The PDK used here is ASAP7 with modified .lib files: the timing, capacitance and power values were changed, while the .lef, .gds and wire RC files are unchanged. All results below are for the modified .lib, and differ from what the original PDK gives.

### config.mk
export PLATFORM = asap7
export DESIGN_NAME = kronos_mem_arbiter
export DESIGN_NICKNAME = d
export VERILOG_FILES = /design/src/rtl/kronos_mem_arbiter.sv
export SDC_FILE = /design/constraint.sdc
export NUM_CORES = 1
export LEC_CHECK = 0
export BC_NLDM_LIB_FILES = /design/modified/asap7sc7p5t_AO_RVT_FF_nldm_211120.lib /design/modified/asap7sc7p5t_INVBUF_RVT_FF_nldm_220122.lib /design/modified/asap7sc7p5t_OA_RVT_FF_nldm_211120.lib /design/modified/asap7sc7p5t_SIMPLE_RVT_FF_nldm_211120.lib /design/modified/asap7sc7p5t_SEQ_RVT_FF_nldm_220123.lib
export BUFFER_PORTS_ARGS = -buffer_cell BUFx2_ASAP7_75t_R
export CAP_MARGIN = 15
export CORE_UTILIZATION = 46
export CORNER = BC
export CTS_BUF_LIST = BUFx2_ASAP7_75t_R BUFx4_ASAP7_75t_R BUFx8_ASAP7_75t_R
export DETAILED_ROUTE_END_ITERATION = 8
export PLACE_DENSITY = 0.83
export SLEW_MARGIN = 10
export SYNTH_ARGS = -nofsm -noshare
export SYNTH_HDL_FRONTEND = slang
export SYNTH_SLANG_ARGS = --single-unit
export TNS_END_PERCENT = 10
### constraint.sdc
# times in ps, capacitances in fF
create_clock -name clk -period 313 [get_ports clk]
set_input_delay 31.3 -clock clk [delete_from_list [all_inputs] [get_ports clk]]
set_output_delay 31.3 -clock clk [all_outputs]
set_load 1 [all_outputs]
### src/rtl/kronos_mem_arbiter.sv
// Arbiter sharing one memory port between instruction fetch and LSU data, with a bus-timeout watchdog.
// Optional: define KRONOS_ARB_ROUND_ROBIN_EN to break IDLE ties against the last owner instead of favouring data.
module kronos_mem_arbiter #(
  parameter int TIMEOUT = 256,
  parameter int TCW     = 9
) (
  input  logic        clk,
  input  logic        rstz,
  input  logic [31:0] instr_addr,
  input  logic        instr_req,
  output logic        instr_ack,
  output logic [31:0] instr_data,
  input  logic [31:0] data_addr,
  input  logic [31:0] data_wr_data,
  input  logic [3:0]  data_wr_mask,
  input  logic        data_wr_en,
  input  logic        data_req,
  output logic        data_ack,
  output logic [31:0] data_rd_data,
  output logic [31:0] mem_addr,
  output logic [31:0] mem_wr_data,
  output logic [3:0]  mem_wr_mask,
  output logic        mem_wr_en,
  output logic        mem_req,
  input  logic        mem_ack,
  input  logic [31:0] mem_rd_data,
  output logic        bus_error
);

  typedef enum logic [1:0] {IDLE = 2'd0, GNT_I = 2'd1, GNT_D = 2'd2} state_t;
  typedef enum logic {OWN_INSTR = 1'b0, OWN_DATA = 1'b1} owner_t;

  localparam bit             TMO_EN   = (TIMEOUT != 0);
  localparam logic [TCW-1:0] TMO_LAST = TCW'(TIMEOUT - 1);

  state_t         state_q, state_d;
  owner_t         last_q;
  logic [TCW-1:0] tmo_cnt_q;
  logic           load_i, load_d, done, tmo_hit, tie_to_data;

  // A genuine mem_ack in the last allowed cycle wins over the watchdog.
  assign tmo_hit = TMO_EN && (state_q != IDLE) && !mem_ack && (tmo_cnt_q == TMO_LAST);
  assign mem_req = (state_q != IDLE);

`ifdef KRONOS_ARB_ROUND_ROBIN_EN
  assign tie_to_data = (last_q == OWN_INSTR);
`else
  assign tie_to_data = 1'b1;
`endif

  always_comb begin
    // NOTE: every output of this block gets a default first so no path leaves one unassigned (no latch).
    state_d      = state_q;
    load_i       = 1'b0;
    load_d       = 1'b0;
    done         = 1'b0;
    instr_ack    = 1'b0;
    data_ack     = 1'b0;
    instr_data   = '0;
    data_rd_data = '0;
    bus_error    = tmo_hit;
    unique case (state_q)
      IDLE: begin
        if (data_req && (!instr_req || tie_to_data)) load_d = 1'b1;
        else if (instr_req)                          load_i = 1'b1;
      end
      GNT_I: begin
        done      = mem_ack || tmo_hit;
        instr_ack = done;
        if (mem_ack) instr_data = mem_rd_data;
        // Owner's own req is ignored on completion; hand over directly if the other side waits.
        if (done) begin
          if (data_req) load_d  = 1'b1;
          else          state_d = IDLE;
        end
      end
      GNT_D: begin
        done     = mem_ack || tmo_hit;
        data_ack = done;
        if (mem_ack) data_rd_data = mem_rd_data;
        if (done) begin
          if (instr_req) load_i  = 1'b1;
          else           state_d = IDLE;
        end
      end
      default: state_d = IDLE;
    endcase
    if (load_i) state_d = GNT_I;
    if (load_d) state_d = GNT_D;
  end

  // NOTE: every register here, payload included, has an async reset value; no storage array is involved.
  always_ff @(posedge clk or negedge rstz) begin
    if (!rstz) begin
      state_q     <= IDLE;
      last_q      <= OWN_INSTR;
      tmo_cnt_q   <= '0;
      mem_addr    <= '0;
      mem_wr_data <= '0;
      mem_wr_mask <= '0;
      mem_wr_en   <= 1'b0;
    end else begin
      // NOTE: non-blocking assignments so every register samples pre-edge values.
      state_q <= state_d;
      if (done) last_q <= (state_q == GNT_D) ? OWN_DATA : OWN_INSTR;

      if (load_i) begin
        mem_addr    <= instr_addr;
        mem_wr_data <= '0;
        mem_wr_mask <= '0;
        mem_wr_en   <= 1'b0;
      end else if (load_d) begin
        mem_addr    <= data_addr;
        mem_wr_data <= data_wr_data;
        mem_wr_mask <= data_wr_mask;
        mem_wr_en   <= data_wr_en;
      end else if (state_d == IDLE) begin
        mem_addr    <= '0;
        mem_wr_data <= '0;
        mem_wr_mask <= '0;
        mem_wr_en   <= 1'b0;
      end

      if (load_i || load_d || state_d == IDLE) tmo_cnt_q <= '0;
      else if (!mem_ack)                       tmo_cnt_q <= tmo_cnt_q + 1'b1;
    end
  end

endmodule

### asap7_excerpts/config.mk
# From asap7/config.mk (excerpt)
# The design's config.mk overrides what is set with ?=.
export DONT_USE_CELLS          = *x1p*_ASAP7* *xp*_ASAP7*
export DONT_USE_CELLS          += SDF* ICG*
export IO_PLACER_H             ?= M4
export IO_PLACER_V             ?= M5
export MIN_ROUTING_LAYER       ?= M2
export MIN_CLK_ROUTING_LAYER   ?= M4
export MAX_ROUTING_LAYER       ?= M7
### asap7_excerpts/tech.lef
# From asap7/lef/asap7_tech_1x_201209.lef (excerpt)
LAYER M1
  TYPE ROUTING ;
  DIRECTION VERTICAL ;
  PITCH 0.036 ;
  WIDTH 0.018 ;
END M1
LAYER M2
  TYPE ROUTING ;
  DIRECTION HORIZONTAL ;
  WIDTH 0.018 ;
  PITCH 0.045 0.036 ;
END M2
LAYER M3
  TYPE ROUTING ;
  DIRECTION VERTICAL ;
  PITCH 0.036 ;
  WIDTH 0.018 ;
END M3
LAYER M4
  TYPE ROUTING ;
  DIRECTION HORIZONTAL ;
  PITCH 0.048 ;
  WIDTH 0.024 ;
END M4
LAYER M5
  TYPE ROUTING ;
  DIRECTION VERTICAL ;
  PITCH 0.048 ;
  WIDTH 0.024 ;
END M5
LAYER M6
  TYPE ROUTING ;
  DIRECTION HORIZONTAL ;
  PITCH 0.064 ;
  WIDTH 0.032 ;
END M6
LAYER M7
  TYPE ROUTING ;
  DIRECTION VERTICAL ;
  PITCH 0.064 ;
  WIDTH 0.032 ;
  TYPE ROUTING ;
  DIRECTION VERTICAL ;
END M7
# From asap7/lef/asap7sc7p5t_28_R_1x_220121a.lef (excerpt)
SITE asap7sc7p5t
  CLASS CORE ;
  SIZE 0.054 BY 0.270 ;
END asap7sc7p5t
### asap7_excerpts/setRC.tcl
# From asap7/setRC.tcl (excerpt)
# kohm/um and fF/um, for estimates until the routed wires are extracted.
set_layer_rc -layer M2 -resistance 4.62311E-02 -capacitance 1.84542E-01
set_layer_rc -layer M3 -resistance 3.63251E-02 -capacitance 1.53955E-01
set_layer_rc -layer M4 -resistance 2.03083E-02 -capacitance 1.89434E-01
set_layer_rc -layer M5 -resistance 1.93005E-02 -capacitance 1.71593E-01
set_layer_rc -layer M6 -resistance 1.18619E-02 -capacitance 1.76146E-01
set_layer_rc -layer M7 -resistance 1.25311E-02 -capacitance 1.47030E-01
set_wire_rc -signal -resistance 3.23151E-02 -capacitance 1.73323E-01
set_wire_rc -clock -resistance 5.13971E-02 -capacitance 1.44549E-01
### asap7_excerpts/modified/cells.lib
/* modified .lib (not the original values) */
/* Excerpt of the modified library that the flow read. Cells: for some kinds of gate, the type with
   the most total area after synthesis of run 1. It also covers part of the worst setup path after
   synthesis of run 1. Some of that path's arcs have their delay table, with only the index points
   near the path's slews and loads. Where several tables fit an arc's edges, the slowest sets its
   delay; tables that set no delay on this path are left out. Further tables are examples, with
   their first few index points only. All files have the units and conditions of the first. Other
   cells, attributes and tables are omitted. */
/* /design/modified/asap7sc7p5t_AO_RVT_FF_nldm_211120.lib (modified) */
library (asap7sc7p5t_AO_RVT_FF_nldm_211120) {
  delay_model : table_lookup;
  capacitive_load_unit (1,ff);
  leakage_power_unit : "1pW";
  time_unit : "1ps";
  voltage_unit : "1V";
  nom_voltage : 0.77;
  lu_table_template (delay_template_7x7_x1) {
    variable_1 : input_net_transition;
    variable_2 : total_output_net_capacitance;
  }
  power_lut_template (power_template_7x7_x1) {
    variable_1 : input_transition_time;
    variable_2 : total_output_net_capacitance;
  }
  cell (AO222x2_ASAP7_75t_R) {
    area : 0.17496;
    leakage_power () {
      value : 122.118;
    }
    pin (Y) {
      direction : output;
      function : "(A1 * A2) + (B1 * B2) + (C1 * C2)";
      max_capacitance : 92.16;
      timing () {
        related_pin : "A2";
        timing_sense : positive_unate;
        timing_type : combinational;
        when : "(A1 * B1 * !B2 * C1 * !C2)";
        cell_fall (delay_template_7x7_x1) {
          index_1 ("5, 10");
          index_2 ("1.44, 2.88, 5.76");
          values ( \
            "43.137, 47.4692, 54.3463", \
            "44.6216, 48.9653, 55.8365" \
          );
        }
      }
      internal_power () {
        related_pin : "C2";
        when : "(!A1 * !A2 * !B1 * !B2 * C1)";
        rise_power (power_template_7x7_x1) {
          index_1 ("5, 10, 20");
          index_2 ("1.44, 2.88");
          values ( \
            "0.243678, 0.252662", \
            "0.238535, 0.247359", \
            "0.233431, 0.238203" \
          );
        }
      }
    }
    pin (A1) {
      direction : input;
      capacitance : 0.66097;
      rise_capacitance : 0.652604;
      fall_capacitance : 0.66097;
    }
    pin (A2) {
      direction : input;
      capacitance : 0.624105;
      rise_capacitance : 0.624105;
      fall_capacitance : 0.623949;
    }
    pin (B1) {
      direction : input;
      capacitance : 0.656827;
      rise_capacitance : 0.649182;
      fall_capacitance : 0.656827;
    }
    pin (B2) {
      direction : input;
      capacitance : 0.606702;
      rise_capacitance : 0.606702;
      fall_capacitance : 0.60574;
    }
    pin (C1) {
      direction : input;
      capacitance : 0.704552;
      rise_capacitance : 0.704552;
      fall_capacitance : 0.70444;
    }
    pin (C2) {
      direction : input;
      capacitance : 0.658101;
      rise_capacitance : 0.658101;
      fall_capacitance : 0.650353;
    }
  }
}
/* /design/modified/asap7sc7p5t_INVBUF_RVT_FF_nldm_220122.lib (modified) */
library (asap7sc7p5t_INVBUF_RVT_FF_nldm_211120) {
  lu_table_template (delay_template_7x7_x1) {
    variable_1 : input_net_transition;
    variable_2 : total_output_net_capacitance;
  }
  cell (BUFx12f_ASAP7_75t_R) {
    area : 0.26244;
    pin (Y) {
      direction : output;
      function : "A";
      max_capacitance : 368.64;
      timing () {
        related_pin : "A";
        timing_sense : positive_unate;
        timing_type : combinational;
        cell_fall (delay_template_7x7_x1) {
          index_1 ("10, 20");
          index_2 ("5.76, 11.52");
          values ( \
            "11.3609, 12.7945", \
            "13.8291, 15.2736" \
          );
        }
      }
    }
    pin (A) {
      direction : input;
      capacitance : 3.04405;
      rise_capacitance : 3.04405;
      fall_capacitance : 3.03838;
    }
  }
  cell (BUFx2_ASAP7_75t_R) {
    area : 0.0729;
    leakage_power () {
      value : 73.062;
    }
    pin (Y) {
      direction : output;
      function : "A";
      max_capacitance : 92.16;
    }
    pin (A) {
      direction : input;
      capacitance : 0.675139;
      rise_capacitance : 0.675139;
      fall_capacitance : 0.674746;
    }
  }
  cell (BUFx3_ASAP7_75t_R) {
    area : 0.08748;
    pin (Y) {
      direction : output;
      function : "A";
      max_capacitance : 92.16;
      timing () {
        related_pin : "A";
        timing_sense : positive_unate;
        timing_type : combinational;
        cell_fall (delay_template_7x7_x1) {
          index_1 ("5, 10, 20");
          index_2 ("2.88, 5.76, 11.52, 23.04");
          values ( \
            "11.3043, 13.5317, 17.4658, 24.9083", \
            "12.6287, 14.8505, 18.7862, 26.2399", \
            "15.1547, 17.3807, 21.3269, 28.7746" \
          );
        }
      }
    }
    pin (A) {
      direction : input;
      capacitance : 0.81141;
      rise_capacitance : 0.811238;
      fall_capacitance : 0.81141;
    }
  }
  cell (INVx1_ASAP7_75t_R) {
    area : 0.04374;
    leakage_power () {
      value : 42.4011;
    }
    pin (Y) {
      direction : output;
      function : "!A";
      max_capacitance : 46.08;
      timing () {
        related_pin : "A";
        timing_sense : negative_unate;
        timing_type : combinational;
        cell_rise (delay_template_7x7_x1) {
          index_1 ("5, 10, 20");
          index_2 ("0.72, 1.44, 2.88");
          values ( \
            "5.50842, 7.60293, 11.7043", \
            "7.07598, 9.38648, 13.4694", \
            "9.29438, 12.3634, 17.1995" \
          );
        }
      }
    }
    pin (A) {
      direction : input;
      capacitance : 0.868319;
      rise_capacitance : 0.868271;
      fall_capacitance : 0.868319;
    }
  }
}
/* /design/modified/asap7sc7p5t_OA_RVT_FF_nldm_211120.lib (modified) */
library (asap7sc7p5t_OA_RVT_FF_nldm_211120) {
  lu_table_template (delay_template_7x7_x1) {
    variable_1 : input_net_transition;
    variable_2 : total_output_net_capacitance;
  }
  cell (OA211x2_ASAP7_75t_R) {
    area : 0.11664;
    pin (Y) {
      direction : output;
      function : "(A1 * B * C) + (A2 * B * C)";
      max_capacitance : 92.16;
      timing () {
        related_pin : "C";
        timing_sense : positive_unate;
        timing_type : combinational;
        when : "(A1 * A2 * B)";
        cell_fall (delay_template_7x7_x1) {
          index_1 ("5, 10, 20");
          index_2 ("1.44, 2.88, 5.76, 11.52");
          values ( \
            "40.1727, 44.4712, 51.3005, 62.7458", \
            "42.4325, 46.7507, 53.5989, 65.0237", \
            "47.2879, 51.6134, 58.4393, 69.9176" \
          );
        }
      }
    }
    pin (A1) {
      direction : input;
      capacitance : 0.562813;
      rise_capacitance : 0.558105;
      fall_capacitance : 0.562813;
    }
    pin (A2) {
      direction : input;
      capacitance : 0.593236;
      rise_capacitance : 0.59287;
      fall_capacitance : 0.593236;
    }
    pin (B) {
      direction : input;
      capacitance : 0.454498;
      rise_capacitance : 0.454498;
      fall_capacitance : 0.447503;
    }
    pin (C) {
      direction : input;
      capacitance : 0.465151;
      rise_capacitance : 0.465151;
      fall_capacitance : 0.456708;
    }
  }
  cell (OA21x2_ASAP7_75t_R) {
    area : 0.10206;
    leakage_power () {
      value : 101.818;
    }
    pin (Y) {
      direction : output;
      function : "(A1 * B) + (A2 * B)";
      max_capacitance : 92.16;
    }
    pin (A1) {
      direction : input;
      capacitance : 0.643091;
      rise_capacitance : 0.634525;
      fall_capacitance : 0.643091;
    }
    pin (A2) {
      direction : input;
      capacitance : 0.67443;
      rise_capacitance : 0.67443;
      fall_capacitance : 0.674358;
    }
    pin (B) {
      direction : input;
      capacitance : 0.661774;
      rise_capacitance : 0.661774;
      fall_capacitance : 0.654422;
    }
  }
}
/* /design/modified/asap7sc7p5t_SIMPLE_RVT_FF_nldm_211120.lib (modified) */
library (asap7sc7p5t_SIMPLE_RVT_FF_nldm_250407) {
  lu_table_template (delay_template_7x7) {
    variable_1 : input_net_transition;
    variable_2 : total_output_net_capacitance;
  }
  power_lut_template (power_template_7x7) {
    variable_1 : input_transition_time;
    variable_2 : total_output_net_capacitance;
  }
  cell (AND3x1_ASAP7_75t_R) {
    area : 0.08748;
    cell_leakage_power : 51.5858;
    leakage_power () {
      value : 51.5858;
    }
    pin (Y) {
      direction : output;
      function : "(A * B * C)";
      max_capacitance : 46.08;
      timing () {
        related_pin : "A";
        timing_sense : positive_unate;
        timing_type : combinational;
        cell_rise (delay_template_7x7) {
          index_1 ("5, 10");
          index_2 ("0.72, 1.44");
          values ( \
            "12.8275, 14.9123", \
            "13.8502, 15.9234" \
          );
        }
      }
      internal_power () {
        related_pin : "C";
        rise_power (power_template_7x7) {
          index_1 ("5, 10");
          index_2 ("0.72, 1.44, 2.88");
          values ( \
            "0.365746, 0.375679, 0.387664", \
            "0.354961, 0.364787, 0.37681" \
          );
        }
      }
    }
    pin (A) {
      direction : input;
      capacitance : 0.699055;
      rise_capacitance : 0.698092;
      fall_capacitance : 0.699055;
    }
    pin (B) {
      direction : input;
      capacitance : 0.655318;
      rise_capacitance : 0.655318;
      fall_capacitance : 0.643365;
    }
    pin (C) {
      direction : input;
      capacitance : 0.690596;
      rise_capacitance : 0.690596;
      fall_capacitance : 0.677821;
    }
  }
  cell (NAND2x1_ASAP7_75t_R) {
    area : 0.08748;
    cell_leakage_power : 55.4973;
    leakage_power () {
      value : 55.4973;
    }
    pin (Y) {
      direction : output;
      function : "(!A) + (!B)";
      max_capacitance : 46.08;
      timing () {
        related_pin : "A";
        timing_sense : negative_unate;
        timing_type : combinational;
        cell_rise (delay_template_7x7) {
          index_1 ("5, 10");
          index_2 ("0.72, 1.44, 2.88");
          values ( \
            "9.69368, 12.1965, 17.0616", \
            "11.7425, 14.2603, 19.1585" \
          );
        }
      }
    }
    pin (A) {
      direction : input;
      capacitance : 1.32715;
      rise_capacitance : 1.32715;
      fall_capacitance : 1.28573;
    }
    pin (B) {
      direction : input;
      capacitance : 1.32908;
      rise_capacitance : 1.3271;
      fall_capacitance : 1.32908;
    }
  }
  cell (NOR2x1_ASAP7_75t_R) {
    area : 0.08748;
    cell_leakage_power : 57.3411;
    leakage_power () {
      value : 57.3411;
    }
    pin (Y) {
      direction : output;
      function : "(!A * !B)";
      max_capacitance : 46.08;
      timing () {
        related_pin : "A";
        timing_sense : negative_unate;
        timing_type : combinational;
        cell_rise (delay_template_7x7) {
          index_1 ("5, 10");
          index_2 ("0.72, 1.44");
          values ( \
            "9.6102, 12.2858", \
            "11.3364, 14.0974" \
          );
        }
      }
    }
    pin (A) {
      direction : input;
      capacitance : 1.38359;
      rise_capacitance : 1.33699;
      fall_capacitance : 1.38359;
    }
    pin (B) {
      direction : input;
      capacitance : 1.40232;
      rise_capacitance : 1.40232;
      fall_capacitance : 1.39983;
    }
  }
  cell (OR4x1_ASAP7_75t_R) {
    area : 0.10206;
    cell_leakage_power : 76.4849;
    leakage_power () {
      value : 76.4849;
    }
    pin (Y) {
      direction : output;
      function : "(A) + (B) + (C) + (D)";
      max_capacitance : 46.08;
      timing () {
        related_pin : "D";
        timing_sense : positive_unate;
        timing_type : combinational;
        cell_fall (delay_template_7x7) {
          index_1 ("40, 80, 160");
          index_2 ("0.72, 1.44");
          values ( \
            "28.3459, 31.1139", \
            "31.5477, 34.3892", \
            "37.0388, 40.0391" \
          );
        }
      }
    }
    pin (A) {
      direction : input;
      capacitance : 0.755469;
      rise_capacitance : 0.755469;
      fall_capacitance : 0.753687;
    }
    pin (B) {
      direction : input;
      capacitance : 0.705692;
      rise_capacitance : 0.692466;
      fall_capacitance : 0.705692;
    }
    pin (C) {
      direction : input;
      capacitance : 0.704184;
      rise_capacitance : 0.689616;
      fall_capacitance : 0.704184;
    }
    pin (D) {
      direction : input;
      capacitance : 0.725009;
      rise_capacitance : 0.709171;
      fall_capacitance : 0.725009;
    }
  }
  cell (TIEHIx1_ASAP7_75t_R) {
    area : 0.04374;
    cell_leakage_power : 0.691877;
    leakage_power () {
      value : 0.691877;
    }
    pin (H) {
      direction : output;
      function : "1";
    }
  }
  cell (XOR2x2_ASAP7_75t_R) {
    area : 0.16038;
    cell_leakage_power : 176.646;
    leakage_power () {
      value : 176.646;
    }
    pin (Y) {
      direction : output;
      function : "(A * !B) + (!A * B)";
      max_capacitance : 92.16;
      timing () {
        related_pin : "A";
        timing_sense : non_unate;
        timing_type : combinational;
        cell_rise (delay_template_7x7) {
          index_1 ("5, 10, 20");
          index_2 ("1.44, 2.88, 5.76");
          values ( \
            "21.8279, 24.2709, 28.4294", \
            "23.2145, 25.6613, 29.8191", \
            "25.6259, 28.0747, 32.2351" \
          );
        }
      }
    }
    pin (A) {
      direction : input;
      capacitance : 1.16512;
      rise_capacitance : 1.0749;
      fall_capacitance : 1.16512;
    }
    pin (B) {
      direction : input;
      capacitance : 1.26564;
      rise_capacitance : 1.26564;
      fall_capacitance : 1.25798;
    }
  }
}
/* /design/modified/asap7sc7p5t_SEQ_RVT_FF_nldm_220123.lib (modified) */
library (asap7sc7p5t_SEQ_RVT_FF_nldm_220123) {
  lu_table_template (delay_template_7x7) {
    variable_1 : input_net_transition;
    variable_2 : total_output_net_capacitance;
  }
  power_lut_template (passive_power_template_7x1) {
    variable_1 : input_transition_time;
  }
  cell (DFFASRHQNx1_ASAP7_75t_R) {
    area : 0.37908;
    leakage_power () {
      value : 200.205;
    }
    pin (QN) {
      direction : output;
      function : "IQN";
      max_capacitance : 46.08;
      timing () {
        related_pin : "CLK";
        timing_sense : non_unate;
        timing_type : rising_edge;
        cell_fall (delay_template_7x7) {
          index_1 ("5, 10");
          index_2 ("2.88, 5.76");
          values ( \
            "64.5241, 77.8181", \
            "66.6464, 79.9364" \
          );
        }
      }
    }
    pin (CLK) {
      direction : input;
      capacitance : 0.503152;
      rise_capacitance : 0.503152;
      fall_capacitance : 0.502958;
      internal_power () {
        when : "(!D * !RESETN * !SETN * !QN)";
        rise_power (passive_power_template_7x1) {
          index_1 ("5, 10");
          values ( \
            "0.237495, 0.234059" \
          );
        }
      }
    }
    pin (D) {
      direction : input;
      capacitance : 0.623429;
      rise_capacitance : 0.623429;
      fall_capacitance : 0.620511;
    }
    pin (RESETN) {
      direction : input;
      capacitance : 0.802909;
      rise_capacitance : 0.802909;
      fall_capacitance : 0.800303;
    }
    pin (SETN) {
      direction : input;
      capacitance : 1.16446;
      rise_capacitance : 1.16211;
      fall_capacitance : 1.16446;
    }
    ff (IQN,IQNN) {
      clear : "!SETN";
      clocked_on : "CLK";
      next_state : "!D";
      preset : "!RESETN";
    }
  }
}
(results with the modified .lib)
# --- Use of the excerpt's cells after synthesis of run 1 ---
synth_cells_by_type:
  columns: ["cell_type", "count", "area_um2"]
  rows:
  - ["DFFASRHQNx1", 80, 30.326]
  - ["AND3x1", 71, 6.211]
  - ["AO222x2", 32, 5.599]
  - ["INVx1", 73, 3.193]
  - ["BUFx2", 33, 2.406]
  - ["NAND2x1", 8, 0.700]
  - ["NOR2x1", 4, 0.350]
  - ["OR4x1", 3, 0.306]
  - ["BUFx12f", 1, 0.262]
  - ["OA21x2", 2, 0.204]
  - ["XOR2x2", 1, 0.160]
  - ["OA211x2", 1, 0.117]
  - ["BUFx3", 1, 0.087]
  - ["TIEHIx1", 1, 0.044]
  - ["types not in the excerpt (12)", 59, 6.663]
  - ["all cells", 370, 56.629]

# --- Cell delays on the worst setup path before layout of run 1 ---
# Ideal clock, no wire load.
synth_launch:
  path_type: "flip-flop to flip-flop"
  launch_clk_at_ps: 0.0
synth_arcs:
  columns: ["cell_type", "arc", "edge_in_out", "input_slew_ps", "output_load_fF", "arc_delay_ps", "t_out_ps"]
  rows:
  - ["DFFASRHQNx1", "CLK->QN", "rise->fall", 0.0, 4.44, 69.6, 69.6]
  - ["OR4x1", "D->Y", "fall->fall", 47.2, 0.81, 29.3, 98.9]
  - ["BUFx3", "A->Y", "fall->fall", 10.3, 7.29, 16.0, 114.9]
  - ["OR3x2", "B->Y", "fall->fall", 12.5, 3.39, 27.5, 142.4]
  - ["OA211x2", "C->Y", "fall->fall", 14.3, 4.93, 53.7, 196.1]
  - ["BUFx6f", "A->Y", "fall->fall", 29.3, 9.59, 18.1, 214.2]
  - ["BUFx12f", "A->Y", "fall->fall", 10.0, 6.24, 11.5, 225.6]
  - ["AO222x2", "A2->Y", "fall->fall", 5.5, 0.62, 40.8, 266.5]
synth_capture:
  arrival_ps: 266.5
  required_time_ps: 303.7
  setup_slack_ps: 37.2

(results with the modified .lib)
==> impl_metrics.env, run 1 <==
export IMPL_route_m4_wl_um=331
export IMPL_violations="hold timing"
export IMPL_finalPower_mw=1.12
export IMPL_layoutNonFillerInstCount=797
export IMPL_io_buffers=274
export IMPL_power_density_nw_per_um2=13500
export IMPL_pwr_share_seq=0.286
export IMPL_criticalPathCategory="flip-flop to flip-flop"
export IMPL_drt_initial_drc_count=168
export IMPL_synthCells=370
export IMPL_wirelength_um=1680
export IMPL_cts_sinks=80
export IMPL_hold_viol_final=3
export IMPL_power_frac_comb=0.498
export IMPL_avgSynthCellArea_um2=0.153
export IMPL_maxSlewHeadroom=0.618
export IMPL_avgRoutedWirePerCell_um=2.11
export IMPL_drtPass1Iterations=4
export IMPL_final_cell_mix="BUFx2, DFFASRHQNx1, TIEHIx1"
export IMPL_placed_area_um2=80.5
export IMPL_ir_drop_uv=8220
export IMPL_fin_setup_tns_ps=0
export IMPL_m2Wirelength_um=468
export IMPL_via_per_inst=6.79
export IMPL_cp_required_ps=345
export IMPL_max_cap_violations=0
export IMPL_netlist_area_um2=56.6
export IMPL_ios=275
export IMPL_clock_skew_ps=2.31
export IMPL_cts_buffers=9
export IMPL_p_leak_nw=34.5
export IMPL_path_max_fanout=48
export IMPL_ys_seq_area_frac=0.536
export IMPL_async_reset_ff_frac=1.00
export IMPL_yosys_warnings=1
export IMPL_track_usage=0.116
export IMPL_core_um2=119
export IMPL_synth_main_ff_cell="DFFASRHQNx1"
export IMPL_htree_num_levels=3
export IMPL_hp_class="primary input to asynchronous set/reset pin"
export IMPL_grt_max_degree=81
export IMPL_ys_ff_latch=80
export IMPL_cts_resized=0
export IMPL_cts_tree="built"
export IMPL_antenna_cells=0
export IMPL_cp_arrival_ps=336
export IMPL_drc=0
export IMPL_grt_pass1_wl_um=2520
export IMPL_vias=5408
export IMPL_syn2layout_area_growth_pct=45.7
export IMPL_p_int_uw=666
export IMPL_fin_crit_ps=304
export IMPL_placedCellCount=779
export IMPL_root_buffer="BUFx4"
export IMPL_setup_viol=0
export IMPL_post_route_cells_drive_above_1_share=0.491
export IMPL_layout_commonest_cell="BUFx2"
export IMPL_top_layer_used="M5"
export IMPL_die_h_um=13.1
export IMPL_endpoint_kind="flip-flop"
export IMPL_gr_total_overflow=0
export IMPL_power_share_clock=0.216
export IMPL_status="complete, but fails checks"
export IMPL_dr_wl_m3_um=754
export IMPL_rsz0062_at_grt="no"
export IMPL_fmax_mhz=3290
export IMPL_stdcell_area_um2=82.5
export IMPL_p_switching_uw=450
export IMPL_num_rows=40
export IMPL_yosysUniqueCellTypes=26
export IMPL_die_w_um=13.1
export IMPL_clock_path_buffers=2
export IMPL_ant_nets=0
export IMPL_dp_hpwl_um=1310
export IMPL_min_period_over_period=0.971
export IMPL_grt_pass1_vias=5168
export IMPL_clock_latency_ps=39
export IMPL_worst_slew_pin_slew_ps=122
export IMPL_die_area_um2=171
export IMPL_cts_clk_slew_worst_paths_ps=16
export IMPL_p_sw_frac=0.403
export IMPL_start_kind="flip-flop"
export IMPL_whs_ps=-1.42
export IMPL_finalMaxSlewViolations=0
export IMPL_nets=850
export IMPL_start_util=0.476
export IMPL_gp_congestion=0.625
==> path summary, 6_finish.rpt <==
| path | from | end | slack [ps] | depth (start not counted) |
|---|---|---|---|---|
| setup / recovery | tmo_cnt_q[2] | mem_addr[0] | 9 | 5 |
| hold / removal | rstz | mem_wr_data[24] | -1 | 2 |
| setup reg to reg | tmo_cnt_q[2] | mem_addr[0] | 9 | 5 |
| hold reg to reg | tmo_cnt_q[3] | tmo_cnt_q[3] | 62 | 2 |
| max in group asynchronous | rstz | tmo_cnt_q[4] | 243 | 3 |
| min in group clk | data_wr_data[11] | mem_wr_data[11] | 3 | 2 |
==> routing by layer <==
layer | up-vias | track usage
M2 | 2786 | 0.220
M4 | 131 | 0.0822
M6 | 0 | 0
M1 | 1939 | -
M5 | 0 | 0.0565
M7 | - | 0
M3 | 552 | 0.219
==> layout make-up <==
class | count | area [um^2]
multi-input combinational | 179 | 20.0
clock inverter | 6 | 0.452
tie | 80 | 3.50
tap | 80 | 2.33
clock buffer | 10 | 0.991
timing repair buffer | 289 | 21.7
inverter | 73 | 3.19
fill | 587 | 36.5
sequential | 80 | 30.3
==> power by group through the flow <==
| stage | clock network (mW) | registers [mW] | logic (mW) |
|---|---|---|---|
| 2_1_floorplan | 0 | 0.323 | 0.345 |
| 3_3_place_gp | 0 | 0.323 | 0.543 |
| 3_5_place_dp | 0 | 0.325 | 0.551 |
| 4_1_cts | 0.243 | 0.319 | 0.552 |
| 5_1_grt | 0.255 | 0.322 | 0.581 |
| 6_report | 0.241 | 0.319 | 0.555 |
==> logic make-up after synthesis <==
logic type	synth area share
buffers and inverters	0.110
and+or+nand+nor	0.157
DFF	0.536
AOI/OAI and AO/OA	0.194
xor gates and xnor gates	0.00283
other	0.000772
==> synthesized netlist by cell type (3+ instances only) <==
master,count,area share
INVx1,73,0.056
OR4x1,3,0.0054
BUFx2,33,0.042
NOR2x1,4,0.0062
DFFASRHQNx1,80,0.54
AND3x1,71,0.11
NAND2x1,8,0.012
AND2x2,8,0.012
AO32x1,37,0.076
AO222x2,32,0.099
==> timing repair <==
| item | in CTS | in global routing |
|---|---|---|
| hold buffers | 0 | 1 |
| endpoints found under the hold margin | 0 | 15 |
| setup buffers | 0 | 0 |
==> state kept, by name (all words and copies together) (netlist names) <==
signal and cells:
mem_wr_data 32, mem_addr 32, state_q 2, mem_wr_en 1, mem_wr_mask 4, tmo_cnt_q 9
==> critical path, cell delays in order (launching register included) <==
cell and delay, ps:
DFFASRHQNx1 70, OR4x1 48, OR3x2 35, OA211x2 46, BUFx3 28, AO222x2 55
==> through the flow <==
| stage | setup WS (ps) | utilization |
|---|---|---|
| finish | 8.93 | 0.693 |
| global route | 7.03 | 0.693 |
| CTS | 16.2 | 0.689 |
| detailed placement | 19.7 | 0.677 |
| global placement | 23.3 | 0.677 |
| floorplan | 37.2 | - |
Power figures use the tool's default switching activity.
==> run 2, diff against run 1 <==
--- a/config.mk
+++ b/config.mk
@@ -5,14 +5,16 @@
 export SDC_FILE = /design/constraint.sdc
 export NUM_CORES = 1
 export LEC_CHECK = 0
+export ABC_AREA = 1
 export BC_NLDM_LIB_FILES = /design/modified/asap7sc7p5t_AO_RVT_FF_nldm_211120.lib /design/modified/asap7sc7p5t_INVBUF_RVT_FF_nldm_220122.lib /design/modified/asap7sc7p5t_OA_RVT_FF_nldm_211120.lib /design/modified/asap7sc7p5t_SIMPLE_RVT_FF_nldm_211120.lib /design/modified/asap7sc7p5t_SEQ_RVT_FF_nldm_220123.lib
 export BUFFER_PORTS_ARGS = -buffer_cell BUFx2_ASAP7_75t_R
 export CAP_MARGIN = 15
-export CORE_UTILIZATION = 46
+export CORE_UTILIZATION = 49
 export CORNER = BC
 export CTS_BUF_LIST = BUFx2_ASAP7_75t_R BUFx4_ASAP7_75t_R BUFx8_ASAP7_75t_R
 export DETAILED_ROUTE_END_ITERATION = 8
-export PLACE_DENSITY = 0.83
+export GPL_ROUTABILITY_DRIVEN = 0
+export PLACE_DENSITY = 0.82
 export SLEW_MARGIN = 10
 export SYNTH_ARGS = -nofsm -noshare
 export SYNTH_HDL_FRONTEND = slang
(results with the modified .lib)
==> impl_metrics.env, run 2 <==
export IMPL_status="completed"
export IMPL_grt_max_degree=81
export IMPL_hold_viol_final=0
export IMPL_yosysTopAreaCellShare=0.414
export IMPL_crit_chain="INVx2 > AND2x2 > AND2x4 > AND4x1 > OR2x2 > AND2x4 > OAI21x1 > BUFx6f > AND4x1 > OR2x2"
export IMPL_worst_slew_pin_slew_ps=121
export IMPL_grt_pass1_vias=5904
export IMPL_endpoint_kind="flip-flop"
export IMPL_pwr_share_seq=0.219
export IMPL_ys_ff_latch=80
export IMPL_start_util=0.494
export IMPL_power_density_nw_per_um2=19500
export IMPL_final_cell_mix="BUFx2, AND3x1, OR2x2"
export IMPL_ios=275
export IMPL_power_share_clock=0.122
export IMPL_fin_crit_ps=287
export IMPL_path_max_fanout=39
export IMPL_drt_initial_drc_count=167
export IMPL_async_reset_ff_frac=1.00
export IMPL_critPathMaxStageDelay_ps=72
export IMPL_die_h_um=14.2
export IMPL_setup_viol=0
export IMPL_clock_path_buffers=2
export IMPL_cts_clk_slew_worst_paths_ps=16
export IMPL_post_route_cells_drive_above_1_share=0.536
export IMPL_synth_commonest_cells="AND3x1, OR2x2, INVx1"
export IMPL_ir_drop_uv=5610
export IMPL_criticalPathCategory="flip-flop to flip-flop"
export IMPL_dp_hpwl_um=1550
export IMPL_drtPass1Iterations=4
export IMPL_vias=6534
export IMPL_p_int_mw=1.10
export IMPL_yosysUniqueCellTypes=22
export IMPL_clock_latency_ps=40
export IMPL_power_frac_comb=0.659
export IMPL_nets=1075
export IMPL_rsz0062_at_grt="no"
export IMPL_num_rows=45
export IMPL_postCtsHoldBufs=0
export IMPL_max_cap_violations=0
export IMPL_core_um2=148
export IMPL_synthCells=605
export IMPL_route_m4_wl_um=317
export IMPL_start_kind="flip-flop"
export IMPL_die_w_um=14.2
export IMPL_synth_top_cell_by_area="DFFASRHQNx1"
export IMPL_maxSlewHeadroom=0.623
export IMPL_io_buffers=274
export IMPL_cts_sinks=80
export IMPL_finalMaxSlewViolations=0
export IMPL_hp_class="primary input to asynchronous set/reset pin"
export IMPL_via_per_inst=6.33
export IMPL_cp_arrival_ps=308
export IMPL_drc=0
export IMPL_whs_ps=0.221
export IMPL_fmax_mhz=3490
export IMPL_wirelength_um=1980
export IMPL_fin_setup_tns_ps=0
export IMPL_ys_seq_area_frac=0.414
export IMPL_track_usage=0.117
export IMPL_synth_area_leaders="DFFASRHQNx1, AND3x1, OR2x2"
export IMPL_cts_tree="built"
export IMPL_p_leak_nw=53.3
export IMPL_yosysMostFrequentCell="AND3x1"
export IMPL_min_period_over_period=0.917
export IMPL_avgRoutedWirePerCell_um=1.92
export IMPL_m2Wirelength_um=669
export IMPL_largest_registers="mem_addr (32), mem_wr_data (32), tmo_cnt_q (9)"
export IMPL_gr_total_overflow=0
export IMPL_syn2layout_area_growth_pct=35.2
export IMPL_p_sw_frac=0.430
export IMPL_p_switching_uw=833
export IMPL_synth_main_ff_cell="DFFASRHQNx1"
export IMPL_slowest_stage="DFFASRHQNx1"
export IMPL_netlist_area_um2=73.3
export IMPL_yosys_warnings=1
export IMPL_avgSynthCellArea_um2=0.121
export IMPL_ant_nets=0
export IMPL_dr_wl_m3_um=825
export IMPL_top_layer_used="M5"
export IMPL_root_buffer="BUFx4"
export IMPL_n_fill_cell=847
export IMPL_clock_skew_ps=3.23
export IMPL_cts_resized=0
export IMPL_die_area_um2=203
export IMPL_layout_commonest_cell="BUFx2"
export IMPL_cts_buffers=9
export IMPL_cts_setup_buffers=0
export IMPL_htree_num_levels=3
export IMPL_grt_pass1_wl_um=2970
export IMPL_antenna_cells=0
export IMPL_cp_required_ps=334
run 2: cell types whose count changed after synthesis, sizes merged, moves of 12 or more:
| cell | before | now |
|---|---|---|
| AND4 | 0 | 70 |
| AO32 | 37 | 0 |
| AND3 | 71 | 107 |
| AND2 | 8 | 88 |
| INV | 73 | 89 |
| OR2 | 2 | 103 |
| AO222 | 32 | 0 |
| BUF | 37 | 49 |
run 2: power groups by stage:
| stage | combinational (mW) | sequential [mW] | clock, mW |
|---|---|---|---|
| finish | 1.28 | 0.424 | 0.237 |
| global route | 1.33 | 0.429 | 0.251 |
| global placement | 1.27 | 0.428 | 0 |
| floorplan | 0.915 | 0.425 | 0 |
| CTS | 1.27 | 0.425 | 0.240 |
| detailed placement | 1.27 | 0.431 | 0 |
run 2: routing by layer:
layer,vias up,global-route usage
M2,3270,0.264
M3,542,0.198
M7,-,0
M1,2521,-
M5,0,0.0604
M4,201,0.0633
M6,0,0
run 2: path summary, 6_finish.rpt:
kind	startpoint	endpoint	slack, ps	cells past startpoint
hold / removal	rstz	state_q[0]	0.2	2
setup reg to reg	tmo_cnt_q[0]	mem_wr_data[7]	26	10
hold reg to reg	tmo_cnt_q[1]	tmo_cnt_q[1]	63	2
min in group clk	data_wr_mask[1]	mem_wr_mask[1]	5	3
max in group asynchronous	rstz	mem_addr[29]	242	3
setup / recovery	tmo_cnt_q[0]	mem_wr_data[7]	26	10
run 2: critical path: cells and delay by family, from the launching register on:
| family | cells | cell delay, ps |
|---|---|---|
| AO/OA/AOI/OAI | 1 | 28 |
| buffers and inverters | 2 | 34 |
| flip-flops | 1 | 72 |
| AND/OR/NAND/NOR | 7 | 117 |
run 2: cell type report:
cell class,instances,area (um^2),share of cell area
Multi-Input combinational cell,386,35.3,0.356
Sequential cell,80,30.3,0.306
Timing Repair Buffer,291,22.1,0.223
Inverter,89,3.92,0.0396
Tie cell,80,3.50,0.0353
Tap cell,90,2.62,0.0265
Clock buffer,9,0.919,0.00926
Clock inverter,7,0.481,0.00485
run 2: cell families after synthesis:
| logic type | after synthesis | share of synthesized area |
|---|---|---|
| buffers and inverters | 138 | 0.104 |
| other | 1 | 0.000597 |
| DFF | 80 | 0.414 |
| AOI/OAI and AO/OA | 10 | 0.0141 |
| xor gates and xnor gates | 3 | 0.00656 |
| and+or+nand+nor | 373 | 0.461 |
run 2: per-stage QoR:
step	util	worst slack [ps]	area, um^2	power [mW]	std cells
final	0.669	26.1	99.2	1.94	1032
after global routing	0.669	22.8	99.2	2.01	1032
after CTS	0.665	36.5	98.6	1.94	1030
after detailed placement	0.656	39.7	97.2	1.70	1014
after global placement	0.656	43.1	97.2	1.70	1014
after floorplan	-	48.4	76.8	1.34	684
==> run 3, diff against run 2 <==
--- a/config.mk
+++ b/config.mk
@@ -9,12 +9,12 @@
 export BC_NLDM_LIB_FILES = /design/modified/asap7sc7p5t_AO_RVT_FF_nldm_211120.lib /design/modified/asap7sc7p5t_INVBUF_RVT_FF_nldm_220122.lib /design/modified/asap7sc7p5t_OA_RVT_FF_nldm_211120.lib /design/modified/asap7sc7p5t_SIMPLE_RVT_FF_nldm_211120.lib /design/modified/asap7sc7p5t_SEQ_RVT_FF_nldm_220123.lib
 export BUFFER_PORTS_ARGS = -buffer_cell BUFx2_ASAP7_75t_R
 export CAP_MARGIN = 15
-export CORE_UTILIZATION = 49
+export CORE_UTILIZATION = 45
 export CORNER = BC
 export CTS_BUF_LIST = BUFx2_ASAP7_75t_R BUFx4_ASAP7_75t_R BUFx8_ASAP7_75t_R
 export DETAILED_ROUTE_END_ITERATION = 8
 export GPL_ROUTABILITY_DRIVEN = 0
-export PLACE_DENSITY = 0.82
+export PLACE_DENSITY = 0.77
 export SLEW_MARGIN = 10
 export SYNTH_ARGS = -nofsm -noshare
 export SYNTH_HDL_FRONTEND = slang
(results with the modified .lib)
==> impl_metrics.env, run 3 (synthesized netlist as in run 2, its figures left out) <==
export IMPL_clock_skew_ps=2.45
export IMPL_reg2regPathDepth=10
export IMPL_avgRoutedWirePerCell_um=1.95
export IMPL_drt_initial_drc_count=185
export IMPL_status="completed"
export IMPL_die_h_um=14.8
export IMPL_dp_hpwl_um=1580
export IMPL_hp_class="primary input to asynchronous set/reset pin"
export IMPL_max_cap_violations=0
export IMPL_placed_area_um2=97.5
export IMPL_p_leak_nw=53.3
export IMPL_track_usage=0.112
export IMPL_die_area_um2=218
export IMPL_criticalPathCategory="flip-flop to flip-flop"
export IMPL_cp_depth=10
export IMPL_n_fill_cell=915
export IMPL_fin_setup_tns_ps=0
export IMPL_vias=6491
export IMPL_grt_max_degree=70
export IMPL_multi_input_area_um2=35.3
export IMPL_antenna_cells=0
export IMPL_grt_pass1_wl_um=3050
export IMPL_cp_arrival_ps=309
export IMPL_regArea_um2=30.3
export IMPL_root_buffer="BUFx4"
export IMPL_finalMaxSlewViolations=0
export IMPL_fmax_mhz=3480
export IMPL_via_per_inst=6.27
export IMPL_htree_num_levels=3
export IMPL_cts_clk_slew_worst_paths_ps=16
export IMPL_cts_tree="built"
export IMPL_clock_latency_ps=39
export IMPL_syn2layout_area_growth_pct=35.4
export IMPL_crit_buf_inv=2
export IMPL_grt_pass1_vias=5945
export IMPL_path_max_fanout=25
export IMPL_critPathMaxStageDelay_ps=72
export IMPL_crit_chain="INVx2 > AND2x2 > AND2x4 > AND4x1 > OR2x2 > AND2x4 > OAI21x1 > BUFx6f > AND4x1 > OR2x2"
export IMPL_largest_registers="mem_addr (32), mem_wr_data (32), tmo_cnt_q (9)"
export IMPL_route_m4_wl_um=298
export IMPL_num_rows=46
export IMPL_m2Wirelength_um=686
export IMPL_maxSlewHeadroom=0.662
export IMPL_start_kind="flip-flop"
export IMPL_ir_drop_uv=5030
export IMPL_path_delay_family="simple AND/OR/NAND/NOR gates"
export IMPL_setup_viol=0
export IMPL_min_period_over_period=0.918
export IMPL_rsz0062_at_grt="no"
export IMPL_post_route_cells_drive_above_1_share=0.537
export IMPL_endpoint_kind="flip-flop"
export IMPL_cts_buffers=9
export IMPL_power_density_nw_per_um2=19700
export IMPL_drtPass1Iterations=3
export IMPL_core_um2=158
export IMPL_slowest_stage="DFFASRHQNx1"
export IMPL_ant_nets=0
export IMPL_layout_commonest_cell="BUFx2"
export IMPL_gr_total_overflow=0
export IMPL_io_buffers=274
export IMPL_clock_path_buffers=2
export IMPL_cts_sinks=80
export IMPL_cp_required_ps=334
export IMPL_wirelength_um=2020
export IMPL_fin_crit_ps=287
export IMPL_start_util=0.465
export IMPL_worst_slew_pin_slew_ps=108
export IMPL_stdcell_area_um2=99.2
export IMPL_drc=0
export IMPL_dr_wl_m3_um=855
export IMPL_ios=275
export IMPL_final_cell_mix="BUFx2, AND3x1, OR2x2"
export IMPL_hold_viol_final=0
export IMPL_die_w_um=14.8
export IMPL_nets=1077
[run 3: cell count changes in the layout (fill, tap and decap cells not counted)]
cell | before | now
BUFx2 | 275 | 277
BUFx24 | 1 | 0
BUFx6f | 5 | 6
BUFx8 | 0 | 2
INVx4 | 2 | 0
[run 3: cell type report]
type	instances	area share
clock inverter	5	0.00309
timing repair buffer	293	0.221
sequential	80	0.306
inverter	89	0.0395
clock buffer	11	0.0128
multi-input combinational	386	0.356
tie	80	0.0353
tap	92	0.0270
[run 3: worst reg2reg max path, stage delays in order, from the launching register on]
cell         delay, ps
DFFASRHQNx1         72
INVx2               12
AND2x2              16
AND2x4              13
AND4x1              18
OR2x2               22
AND2x4              12
OAI21x1             38
BUFx6f              23
AND4x1              29
OR2x2               13
[run 3: layer usage]
| layer | vias up | track usage | part of all wire |
|---|---|---|---|
| M1 | 2525 | - | - |
| M2 | 3240 | 0.243 | 0.34 |
| M3 | 532 | 0.195 | 0.42 |
| M4 | 188 | 0.0660 | 0.15 |
| M5 | 2 | 0.0503 | 0.085 |
| M6 | 4 | 0.00390 | 0.0035 |
| M7 | - | 0 | 0 |
[run 3: path summary, 6_finish.rpt]
| check | slack, ps | end | from |
|---|---|---|---|
| worst max register to register | 26 | mem_addr[31] | tmo_cnt_q[0] |
| min in group clk | 6 | mem_wr_data[12] | data_wr_data[12] |
| worst min register to register | 64 | tmo_cnt_q[1] | tmo_cnt_q[1] |
| max in group asynchronous | 267 | mem_addr[22] | rstz |
| worst min-delay path | 6 | mem_addr[6] | rstz |
| worst max-delay path | 26 | mem_addr[31] | tmo_cnt_q[0] |
[run 3: stage by stage]
stage	hold WS (ps)	total power, mW	util	instances	setup WS, ps
6_report	5.98	1.96	0.630	1036	25.7
5_1_grt	2.41	2.03	0.630	1036	16.9
4_1_cts	4.34	1.96	0.630	1036	29.5
3_5_place_dp	27.5	1.70	0.618	1017	34.3
3_3_place_gp	27.6	1.70	0.618	1017	37.5
2_1_floorplan	7.97	1.34	-	684	48.4
[run 3: what timing repair did]
item                      4_1_cts  5_1_grt
hold buffers                    3        0
setup buffers                   0        0
resized for setup               0        0
hold endpoints to repair       11        0
[run 3: power by group]
part / leakage [nW] / internal, mW / total (mW) / switching [mW]
sequential: 9.00 / 0.366 / 0.423 / 0.0573
clock: 1.06 / 0.123 / 0.261 / 0.138
combinational: 43.2 / 0.645 / 1.27 / 0.627
